===== config.mk =====
export PLATFORM = ihp-sg13g2
export DESIGN_NAME = seq_pattern_gen
export DESIGN_NICKNAME = d
export VERILOG_FILES = /design/src/rtl/seq_pkg.sv /design/src/rtl/seq_pattern_shifter.sv /design/src/rtl/seq_pattern_gen.sv
export SDC_FILE = /design/constraint.sdc
export NUM_CORES = 1
export LEC_CHECK = 0
export ABC_AREA = 1
export BUFFER_PORTS_ARGS = -buffer_cell sg13g2_buf_2
export CELL_PAD_IN_SITES_DETAIL_PLACEMENT = 0
export CELL_PAD_IN_SITES_GLOBAL_PLACEMENT = 1
export CORE_MARGIN = 20
export CORE_UTILIZATION = 48
export CTS_BUF_LIST = sg13g2_buf_4
export DETAILED_ROUTE_END_ITERATION = 10
export GPL_TIMING_DRIVEN = 0
export PLACE_DENSITY = 0.95
export SYNTH_ARGS = -nofsm -noshare
export SYNTH_HDL_FRONTEND = slang
export SYNTH_SLANG_ARGS = --single-unit

===== constraint.sdc =====
create_clock -name clk -period 3.6 [get_ports clk]
set_clock_uncertainty 0.15 [all_clocks]
set_input_delay 0.72 -clock clk [delete_from_list [all_inputs] [get_ports clk]]
set_output_delay 0.72 -clock clk [all_outputs]
set_load 0.01 [all_outputs]

===== src/rtl/seq_pkg.sv =====
// rtl/seq_pkg.sv - state encoding and default widths for the serial pattern generator
package seq_pkg;

  localparam int DEF_W     = 8;
  localparam int DEF_LEN_W = 4;
  localparam int DEF_REP_W = 4;
  localparam int DEF_GAP_W = 4;

  localparam logic [2:0] IDLE  = 3'd0;
  localparam logic [2:0] SHIFT = 3'd1;
  localparam logic [2:0] GAP   = 3'd2;
  localparam logic [2:0] PAR   = 3'd3;
  localparam logic [2:0] DONE  = 3'd4;

endpackage


===== src/rtl/seq_pattern_shifter.sv =====
// rtl/seq_pattern_shifter.sv - pattern store, MSB-first bit index and running even parity
module seq_pattern_shifter #(
  parameter int W     = 8,
  parameter int LEN_W = 4
) (
  input  logic             clk,
  input  logic             rst,
  input  logic             load,
  input  logic             restart,
  input  logic             shift,
  input  logic [W-1:0]     pat_i,
  input  logic [LEN_W-1:0] len_i,
  output logic             bit_out,
  output logic             last,
  output logic             parity
);

  localparam int IDX_W = (W > 1) ? $clog2(W) : 1;

  logic [W-1:0]     pat_q;
  logic [LEN_W-1:0] len_q;
  logic [LEN_W-1:0] idx_q;
  logic             par_q;

  // restart replays the stored pattern for the next repetition
  always_ff @(posedge clk) begin
    if (rst) begin
      pat_q <= '0;
      len_q <= '0;
      idx_q <= '0;
      par_q <= 1'b0;
    end else if (load) begin
      pat_q <= pat_i;
      len_q <= len_i;
      idx_q <= len_i - LEN_W'(1);
      par_q <= 1'b0;
    end else if (restart) begin
      idx_q <= len_q - LEN_W'(1);
      par_q <= 1'b0;
    end else if (shift) begin
      if (!last) begin
        idx_q <= idx_q - LEN_W'(1);
      end
      par_q <= par_q ^ bit_out;
    end
  end

  assign bit_out = pat_q[idx_q[IDX_W-1:0]];
  assign last    = (idx_q == '0);
  assign parity  = par_q;

endmodule


===== src/rtl/seq_pattern_gen.sv =====
// rtl/seq_pattern_gen.sv - serial MSB-first pattern transmitter with repeat count and idle gap
// Optional per-instance even parity bit: define SEQ_PATTERN_GEN_PARITY_EN
module seq_pattern_gen
  import seq_pkg::*;
#(
  parameter int W     = DEF_W,
  parameter int LEN_W = DEF_LEN_W,
  parameter int REP_W = DEF_REP_W,
  parameter int GAP_W = DEF_GAP_W
) (
  input  logic             clk,
  input  logic             rst,
  input  logic             start_valid,
  output logic             start_ready,
  input  logic [W-1:0]     pat,
  input  logic [LEN_W-1:0] pat_len,
  input  logic [REP_W-1:0] reps,
  input  logic [GAP_W-1:0] gap,
  input  logic             abort,
  output logic             x,
  output logic             x_valid,
  output logic             busy,
  output logic             done
);

  localparam logic [LEN_W-1:0] W_LEN = LEN_W'(W);

  logic [2:0]       state_q, state_d;
  logic [2:0]       next_inst;
  logic [REP_W-1:0] rep_left_q;
  logic [GAP_W-1:0] gap_q, gap_cnt_q;
  logic [LEN_W-1:0] len_sat;
  logic             accept, inst_end, restart;
  logic             sh_bit, sh_last, sh_parity;

  assign len_sat = (pat_len > W_LEN) ? W_LEN : pat_len;
  assign accept  = start_valid && (state_q == IDLE) && !abort;

`ifdef SEQ_PATTERN_GEN_PARITY_EN
  assign inst_end = (state_q == PAR);
`else
  assign inst_end = (state_q == SHIFT) && sh_last;
  logic unused_parity;
  assign unused_parity = sh_parity;
`endif

  assign restart = (state_d == SHIFT) && ((state_q == GAP) || inst_end);

  seq_pattern_shifter #(
    .W     (W),
    .LEN_W (LEN_W)
  ) u_shifter (
    .clk     (clk),
    .rst     (rst),
    .load    (accept),
    .restart (restart),
    .shift   (state_q == SHIFT),
    .pat_i   (pat),
    .len_i   (len_sat),
    .bit_out (sh_bit),
    .last    (sh_last),
    .parity  (sh_parity)
  );

  always_ff @(posedge clk) begin
    if (rst) begin
      state_q <= IDLE;
    end else begin
      state_q <= state_d;
    end
  end

  always_comb begin
    next_inst = DONE;
    if (rep_left_q != '0) begin
      next_inst = (gap_q != '0) ? GAP : SHIFT;
    end
    state_d = state_q;
    case (state_q)
      IDLE:  if (accept) state_d = (len_sat == '0) ? DONE : SHIFT;
`ifdef SEQ_PATTERN_GEN_PARITY_EN
      SHIFT: if (sh_last) state_d = PAR;
      PAR:   state_d = next_inst;
`else
      SHIFT: if (sh_last) state_d = next_inst;
`endif
      GAP:   if (gap_cnt_q == GAP_W'(1)) state_d = SHIFT;
      DONE:  state_d = IDLE;
      default: state_d = IDLE;
    endcase
    if (abort && (state_q != IDLE)) begin
      state_d = IDLE;
    end
  end

  always_comb begin
    x           = 1'b0;
    x_valid     = 1'b0;
    done        = 1'b0;
    busy        = 1'b0;
    start_ready = 1'b0;
    case (state_q)
      IDLE:  start_ready = 1'b1;
      SHIFT: begin
        x       = sh_bit;
        x_valid = 1'b1;
        busy    = 1'b1;
      end
`ifdef SEQ_PATTERN_GEN_PARITY_EN
      PAR: begin
        x       = sh_parity;
        x_valid = 1'b1;
        busy    = 1'b1;
      end
`endif
      GAP:   busy = 1'b1;
      DONE:  done = 1'b1;
      default: ;
    endcase
  end

  // rep_left_q counts instances still owed after the current one
  always_ff @(posedge clk) begin
    if (rst) begin
      rep_left_q <= '0;
      gap_q      <= '0;
      gap_cnt_q  <= '0;
    end else if (accept) begin
      rep_left_q <= (reps == '0) ? '0 : reps - REP_W'(1);
      gap_q      <= gap;
      gap_cnt_q  <= '0;
    end else begin
      if (inst_end && (rep_left_q != '0)) begin
        rep_left_q <= rep_left_q - REP_W'(1);
      end
      if ((state_d == GAP) && (state_q != GAP)) begin
        gap_cnt_q <= gap_q;
      end else if (state_q == GAP) begin
        gap_cnt_q <= gap_cnt_q - GAP_W'(1);
      end
    end
  end

endmodule


==> results.py, run 1 <==
metrics = {
    "routing": {
        "dr_wl_metal3_um": 2690,
        "drc": 0,
        "drt_first_iter_violations": 72,
        "wl_metal2_um": 3370,
        "drt_wl_total_um": 6150,
        "ant_nets": 0,
        "route.metal4.wl_um": 94,
        "highest_layer": "Metal4",
        "first_pass_iters": 4,
        "viasPerCell": 5.19,
        "vias": 1652,
        "avgRoutedWirePerCell_um": 19.3,
    },
    "cells_and_area": {
        "num_antenna_cells": 0,
        "syn2layout_area_growth_pct": 19.7,
        "n_fill_cell": 379,
        "final_common_cell": "a21oi_1",
        "drive_gt1_share_pct": 17.0,
        "most-common-layout-cells": "a21oi_1 (37), inv_1 (36), dfrbpq_1 (31), tiehi (31), o21ai_1 (30)",
        "fin_nets": 343,
        "final_util_pct": 60.2,
        "fin_cells": 318,
    },
    "setup_path": {
        "cp-start-kind": "input pin",
        "cp_slowest_cell": "buf_1",
        "arrival_ns": 1.94,
        "cp_num_buf_inv": 6,
        "crit_path_max_incr_delay_ns": 0.21,
        "cp_top_family": "buffers and inverters",
        "crit_chain": "buf_2 > nor2b_1 > nand2_2 > buf_1 > buf_1 > buf_1 > buf_1 > buf_1 > o21ai_1 > a21oi_1",
        "cpMostUsedCell": "buf_1",
        "required_ns": 3.54,
        "crit_type": "in -> reg",
        "end_kind": "flip-flop",
        "worst-path-max-fanout": 8,
    },
    "floorplan": {
        "fp.dieW_um": 123,
        "coreArea_um2": 6550,
        "dieArea_um2": 15100,
        "pin_count": 29,
        "initial_core_util_pct": 50.3,
        "die_h_um": 123,
        "rows": 21,
        "n_tap_cell": 0,
    },
    "timing": {
        "setup_viol": 0,
        "slew-limit-headroom_pct": 89.7,
        "setup-tns-final_ns": 0,
        "tightest_slew_ns": 0.258,
        "slew_violations": 0,
        "final.setup.worst_slack_ns": 1.60,
        "fin_crit_sh_pct": 55.6,
        "rsz0062_at_grt": "no",
        "fmaxAchievable_ghz": 0.499,
        "final_hold_viol_count": 0,
        "final.min_clock_period_ns": 2.00,
        "drv_fanout": 0,
    },
    "global_route": {
        "grt_max_degree": 9,
        "grt_pass1_vias": 1764,
        "grtUsageTotal_pct": 5.98,
        "grt_pass1_wl_um": 10300,
        "grt_overflow": 0,
        "antenna_found_initial": 0,
    },
    "placed_design": {
        "numPortBuffers": 27,
        "post-dp-hpwl_um": 4870,
        "dp_slack_ns": 1.37,
        "gp_congestion": 0.504,
        "numPlacedInstances": 308,
    },
    "pwr": {
        "power_density_nw_per_um2": 211,
        "power_uw": 832,
        "peakVddDrop_uv": 1320,
        "p_leak_nw": 175,
    },
    "clock_tree": {
        "cts_tree": "built",
        "cts_sinks": 31,
        "post_cts_resized": 0,
        "cts_made_buffers": 9,
        "cts_buffer_depth": 2,
        "ctsHoldBuffers": 0,
        "htreeDepth": 3,
        "clock_latency_ns": 0.22,
        "cts_root_buf": "buf_4",
        "path_clk_slew_ns": 0.04,
        "postCtsSetupBuffers": 0,
    },
    "synthesis": {
        "synth_top_area_share_pct": 46.1,
        "yosysSeqAreaShare_pct": 46.1,
        "ys_warn_count": 1,
        "syn_area_per_cell_um2": 13.5,
        "synth_area_um2": 3300,
        "synth.area.top_cells": "dfrbpq_1 (46%), a21oi_1 (10%), o21ai_1 (8.3%)",
        "yosysUniqueCellTypes": 26,
        "synth-seq-cells": 31,
        "synthCells": 244,
        "synth_largest_area_cell": "dfrbpq_1",
    },
    "flow_run": {
        "max_cap_viol_count": 0,
    },
    "hold_path": {
        "hold_class": "reg -> reg",
    },
    "outcome": {
        "outcome": "completed",
    },
}
flip-flops by register name, indices dropped and copies added (netlist names):
name and count:
rep_left_q 4, u_shifter.idx_q 4, state_q 3, u_shifter.len_q 4, gap_q 4, gap_cnt_q 4, u_shifter.pat_q 8
cell usage after synthesis, drive strengths merged:
cell,n
inv,37
tiehi,1
nor2b,6
nor2,27
a22oi,1
a21oi,38
o21ai,30
dfrbpq,31
xor2,2
and3,1
xnor2,1
nand2,35
or2,1
nand3,8
a21o,1
nor3,12
nand2b,4
nand3b,2
buf,6
cell families after synthesis:
kind of cell | Yosys count | share of synthesized area [%]
simple gates | 96 | 25.3
compound gates | 70 | 19.6
buf+inv | 43 | 7.54
flops | 31 | 46.1
xor+xnor | 3 | 1.32
other cells | 1 | 0.220
layer usage:
| layer | vias to the layer above | global-route usage [%] |
|---|---|---|
| Metal5 | - | 0 |
| Metal4 | 0 | 0 |
| Metal3 | 26 | 9.07 |
| Metal2 | 689 | 15.7 |
| Metal1 | 937 | - |
metrics by stage:
stage	hold WS [ns]	area (µm²)
2_1_floorplan	0.116	3510
3_3_place_gp	0.129	3760
3_5_place_dp	0.131	3810
4_1_cts	0.142	3950
5_1_grt	0.160	3950
6_report	0.141	3950
area by class of cell:
type | count | area (µm²) | area share [%]
plain buffers | 6 | 43.5 | 1.10
clock buffers | 9 | 131 | 3.31
clock inverters | 1 | 5.44 | 0.138
inverters | 37 | 205 | 5.20
multi-input cells | 169 | 1520 | 38.6
flip-flops and latches | 31 | 1520 | 38.5
tie cells | 31 | 225 | 5.70
repair buffers | 34 | 296 | 7.49
tightest hold or removal path, stage by stage, from the launching register on:
cell and delay [ns]:
dfrbpq_1 0.18, inv_1 0.03, a21oi_1 0.05
final timing paths:
check / slack [ns] / cells after the start / startpoint / to
hold reg to reg: 0.14 / 2 / u_shifter.pat_q[4]$_SDFFE_PP0P_ / u_shifter.pat_q[4]$_SDFFE_PP0P_
setup reg to reg: 1.92 / 9 / state_q[0]$_SDFF_PP0_ / gap_q[0]$_SDFFE_PP0P_
setup / recovery: 1.60 / 10 / start_valid / gap_q[0]$_SDFFE_PP0P_
hold / removal: 0.14 / 2 / u_shifter.pat_q[4]$_SDFFE_PP0P_ / u_shifter.pat_q[4]$_SDFFE_PP0P_
power breakdown:
part,total (mW),internal [mW],switching (mW)
combinational,0.138,0.0541,0.0842
sequential,0.520,0.505,0.0151
clock,0.174,0.0920,0.0818
total,0.832,0.651,0.181
(Power assumes the default switching activity.)
==> inputs of run 2 (changes only) <==
Settings changed: CORE_UTILIZATION 48 to 45, PLACE_DENSITY 0.95 to 0.91.
Clock period 3.6 ns to 2.05 ns, I/O delays scaled along.
==> results.py, run 2 (same netlist as run 1, synthesis figures left out) <==
metrics = {
    "routing": {
        "viasPerCell": 5.35,
        "avgRoutedWirePerCell_um": 19.8,
        "drt_wl_total_um": 6290,
        "drt_first_iter_violations": 69,
        "drc": 0,
        "ant_nets": 0,
        "vias": 1702,
        "first_pass_iters": 4,
    },
    "setup_path": {
        "cp_slowest_cell": "buf_1",
        "cpMostUsedCell": "buf_1",
        "worst-path-max-fanout": 8,
        "cp_num_buf_inv": 6,
        "cp_top_family": "buffers and inverters",
        "r2r_cells": 9,
        "crit_path_max_incr_delay_ns": 0.22,
        "cp-start-kind": "input pin",
        "crit_chain": "buf_2 > nor2b_1 > nand2_2 > buf_1 > buf_1 > buf_1 > buf_1 > buf_1 > o21ai_1 > a21oi_1",
        "rrSetupSlack_ns": 0.34,
        "crit_type": "in -> reg",
        "required_ns": 1.99,
        "r2r-end": "gap_q[1]$_SDFFE_PP0P_",
        "r2r-start": "state_q[0]$_SDFF_PP0_",
        "arrival_ns": 1.67,
        "end_kind": "flip-flop",
    },
    "global_route": {
        "grt_overflow": 0,
        "grt_max_degree": 9,
        "grt_pass1_vias": 1714,
        "grtUsageTotal_pct": 5.75,
        "antenna_found_initial": 0,
        "grt_pass1_wl_um": 9990,
    },
    "pwr": {
        "peakVddDrop_uv": 3030,
        "power_density_nw_per_um2": 371,
        "p_leak_nw": 189,
    },
    "clock_tree": {
        "postCtsSetupBuffers": 0,
        "cts_buffer_depth": 2,
        "cts_root_buf": "buf_4",
        "ctsHoldBuffers": 0,
        "cts_sinks": 31,
        "path_clk_slew_ns": 0.04,
        "cts_made_buffers": 9,
        "cts_tree": "built",
        "htreeDepth": 3,
        "post_cts_resized": 0,
        "clock_latency_ns": 0.22,
    },
    "timing": {
        "final.setup.worst_slack_ns": 0.323,
        "drv_fanout": 0,
        "setup_viol": 0,
        "rsz0062_at_grt": "no",
        "tightest_slew_ns": 0.256,
        "slew-limit-headroom_pct": 89.8,
        "slew_violations": 0,
        "fmaxAchievable_ghz": 0.579,
        "final.min_clock_period_ns": 1.73,
        "final_hold_viol_count": 0,
        "fin_crit_sh_pct": 84.2,
        "setup-tns-final_ns": 0,
    },
    "placed_design": {
        "dp_slack_ns": 0.103,
        "gp_congestion": 0.483,
        "numPortBuffers": 27,
        "post-dp-hpwl_um": 5040,
    },
    "floorplan": {
        "dieArea_um2": 15800,
        "pin_count": 29,
        "initial_core_util_pct": 48.9,
        "coreArea_um2": 6740,
        "fp.dieW_um": 126,
        "rows": 21,
        "n_tap_cell": 0,
        "die_h_um": 126,
    },
    "cells_and_area": {
        "syn2layout_area_growth_pct": 19.7,
        "n_fill_cell": 385,
        "drive_gt1_share_pct": 17.0,
        "largest_register_ff_count": 8,
        "num_antenna_cells": 0,
        "final_common_cell": "a21oi_1",
        "largest_register": "u_shifter.pat_q",
        "most-common-layout-cells": "a21oi_1 (37), inv_1 (36), dfrbpq_1 (31), tiehi (31), o21ai_1 (30)",
        "fin_nets": 343,
    },
    "flow_run": {
        "max_cap_viol_count": 0,
    },
    "hold_path": {
        "hold_class": "reg -> reg",
        "hp-start": "u_shifter.pat_q[4]$_SDFFE_PP0P_",
        "worstHoldEndpoint": "u_shifter.pat_q[4]$_SDFFE_PP0P_",
        "hold_depth": 2,
    },
    "outcome": {
        "outcome": "completed",
    },
}
==> run 2: cell counts in the layout (fill, tap and decap cells not counted) <==
Identical to the previous run, type by type.
==> run 2: layout make-up <==
| cell class | instances | area [µm²] | area share, % |
|---|---|---|---|
| plain buffers | 6 | 43.5 | 1.10 |
| flip-flops and latches | 31 | 1520 | 38.5 |
| tie cells | 31 | 225 | 5.70 |
| multi-input cells | 169 | 1520 | 38.6 |
| inverters | 37 | 205 | 5.20 |
| repair buffers | 34 | 296 | 7.49 |
| clock buffers | 9 | 131 | 3.31 |
| clock inverters | 1 | 5.44 | 0.138 |
==> run 2: worst max-delay path by stage <==
| stage | cells after the start | end | startpoint |
|---|---|---|---|
| finish | 10 | gap_q[1]$_SDFFE_PP0P_ | start_valid |
| CTS | 10 | gap_q[1]$_SDFFE_PP0P_ | start_valid |
| floorplan | 13 | u_shifter.idx_q[3]$_SDFFE_PP0P_ | start_valid |
| global placement | 14 | u_shifter.idx_q[3]$_SDFFE_PP0P_ | start_valid |
| global route | 9 | gap_q[1]$_SDFFE_PP0P_ | state_q[0]$_SDFF_PP0_ |
| detailed placement | 10 | gap_q[1]$_SDFFE_PP0P_ | start_valid |
==> run 2: layer usage <==
metal | share of wire, % | vias to the layer above | wire length [µm] | track usage (%)
Metal3 | 42 | 17 | 2670 | 8.50
Metal4 | 2.0 | 0 | 123 | 0
Metal2 | 56 | 751 | 3490 | 15.3
Metal5 | 0 | - | 0 | 0
Metal1 | - | 934 | - | -
==> run 2: worst reg2reg max path: stages (launching register included) <==
cell	delay (ns)
dfrbpq_1	0.22
nor3_2	0.08
nand2_2	0.04
buf_1	0.17
buf_1	0.16
buf_1	0.22
buf_1	0.15
buf_1	0.20
o21ai_1	0.10
a21oi_1	0.08
==> run 2: through the flow <==
stage	std cells	cell area [µm²]	hold slack, ns	utilization [%]	total power, mW
2_1_floorplan	274	3510	0.116	-	1.09
3_3_place_gp	301	3760	0.130	55.7	1.15
3_5_place_dp	308	3810	0.134	56.5	1.16
4_1_cts	318	3950	0.145	58.5	1.47
5_1_grt	318	3950	0.160	58.5	1.53
6_report	318	3950	0.142	58.5	1.46
==> run 2: where the power goes <==
group	switching (mW)	total (mW)	internal, mW
Combinational	0.148	0.243	0.0951
Sequential	0.0258	0.912	0.886
Clock	0.146	0.308	0.162
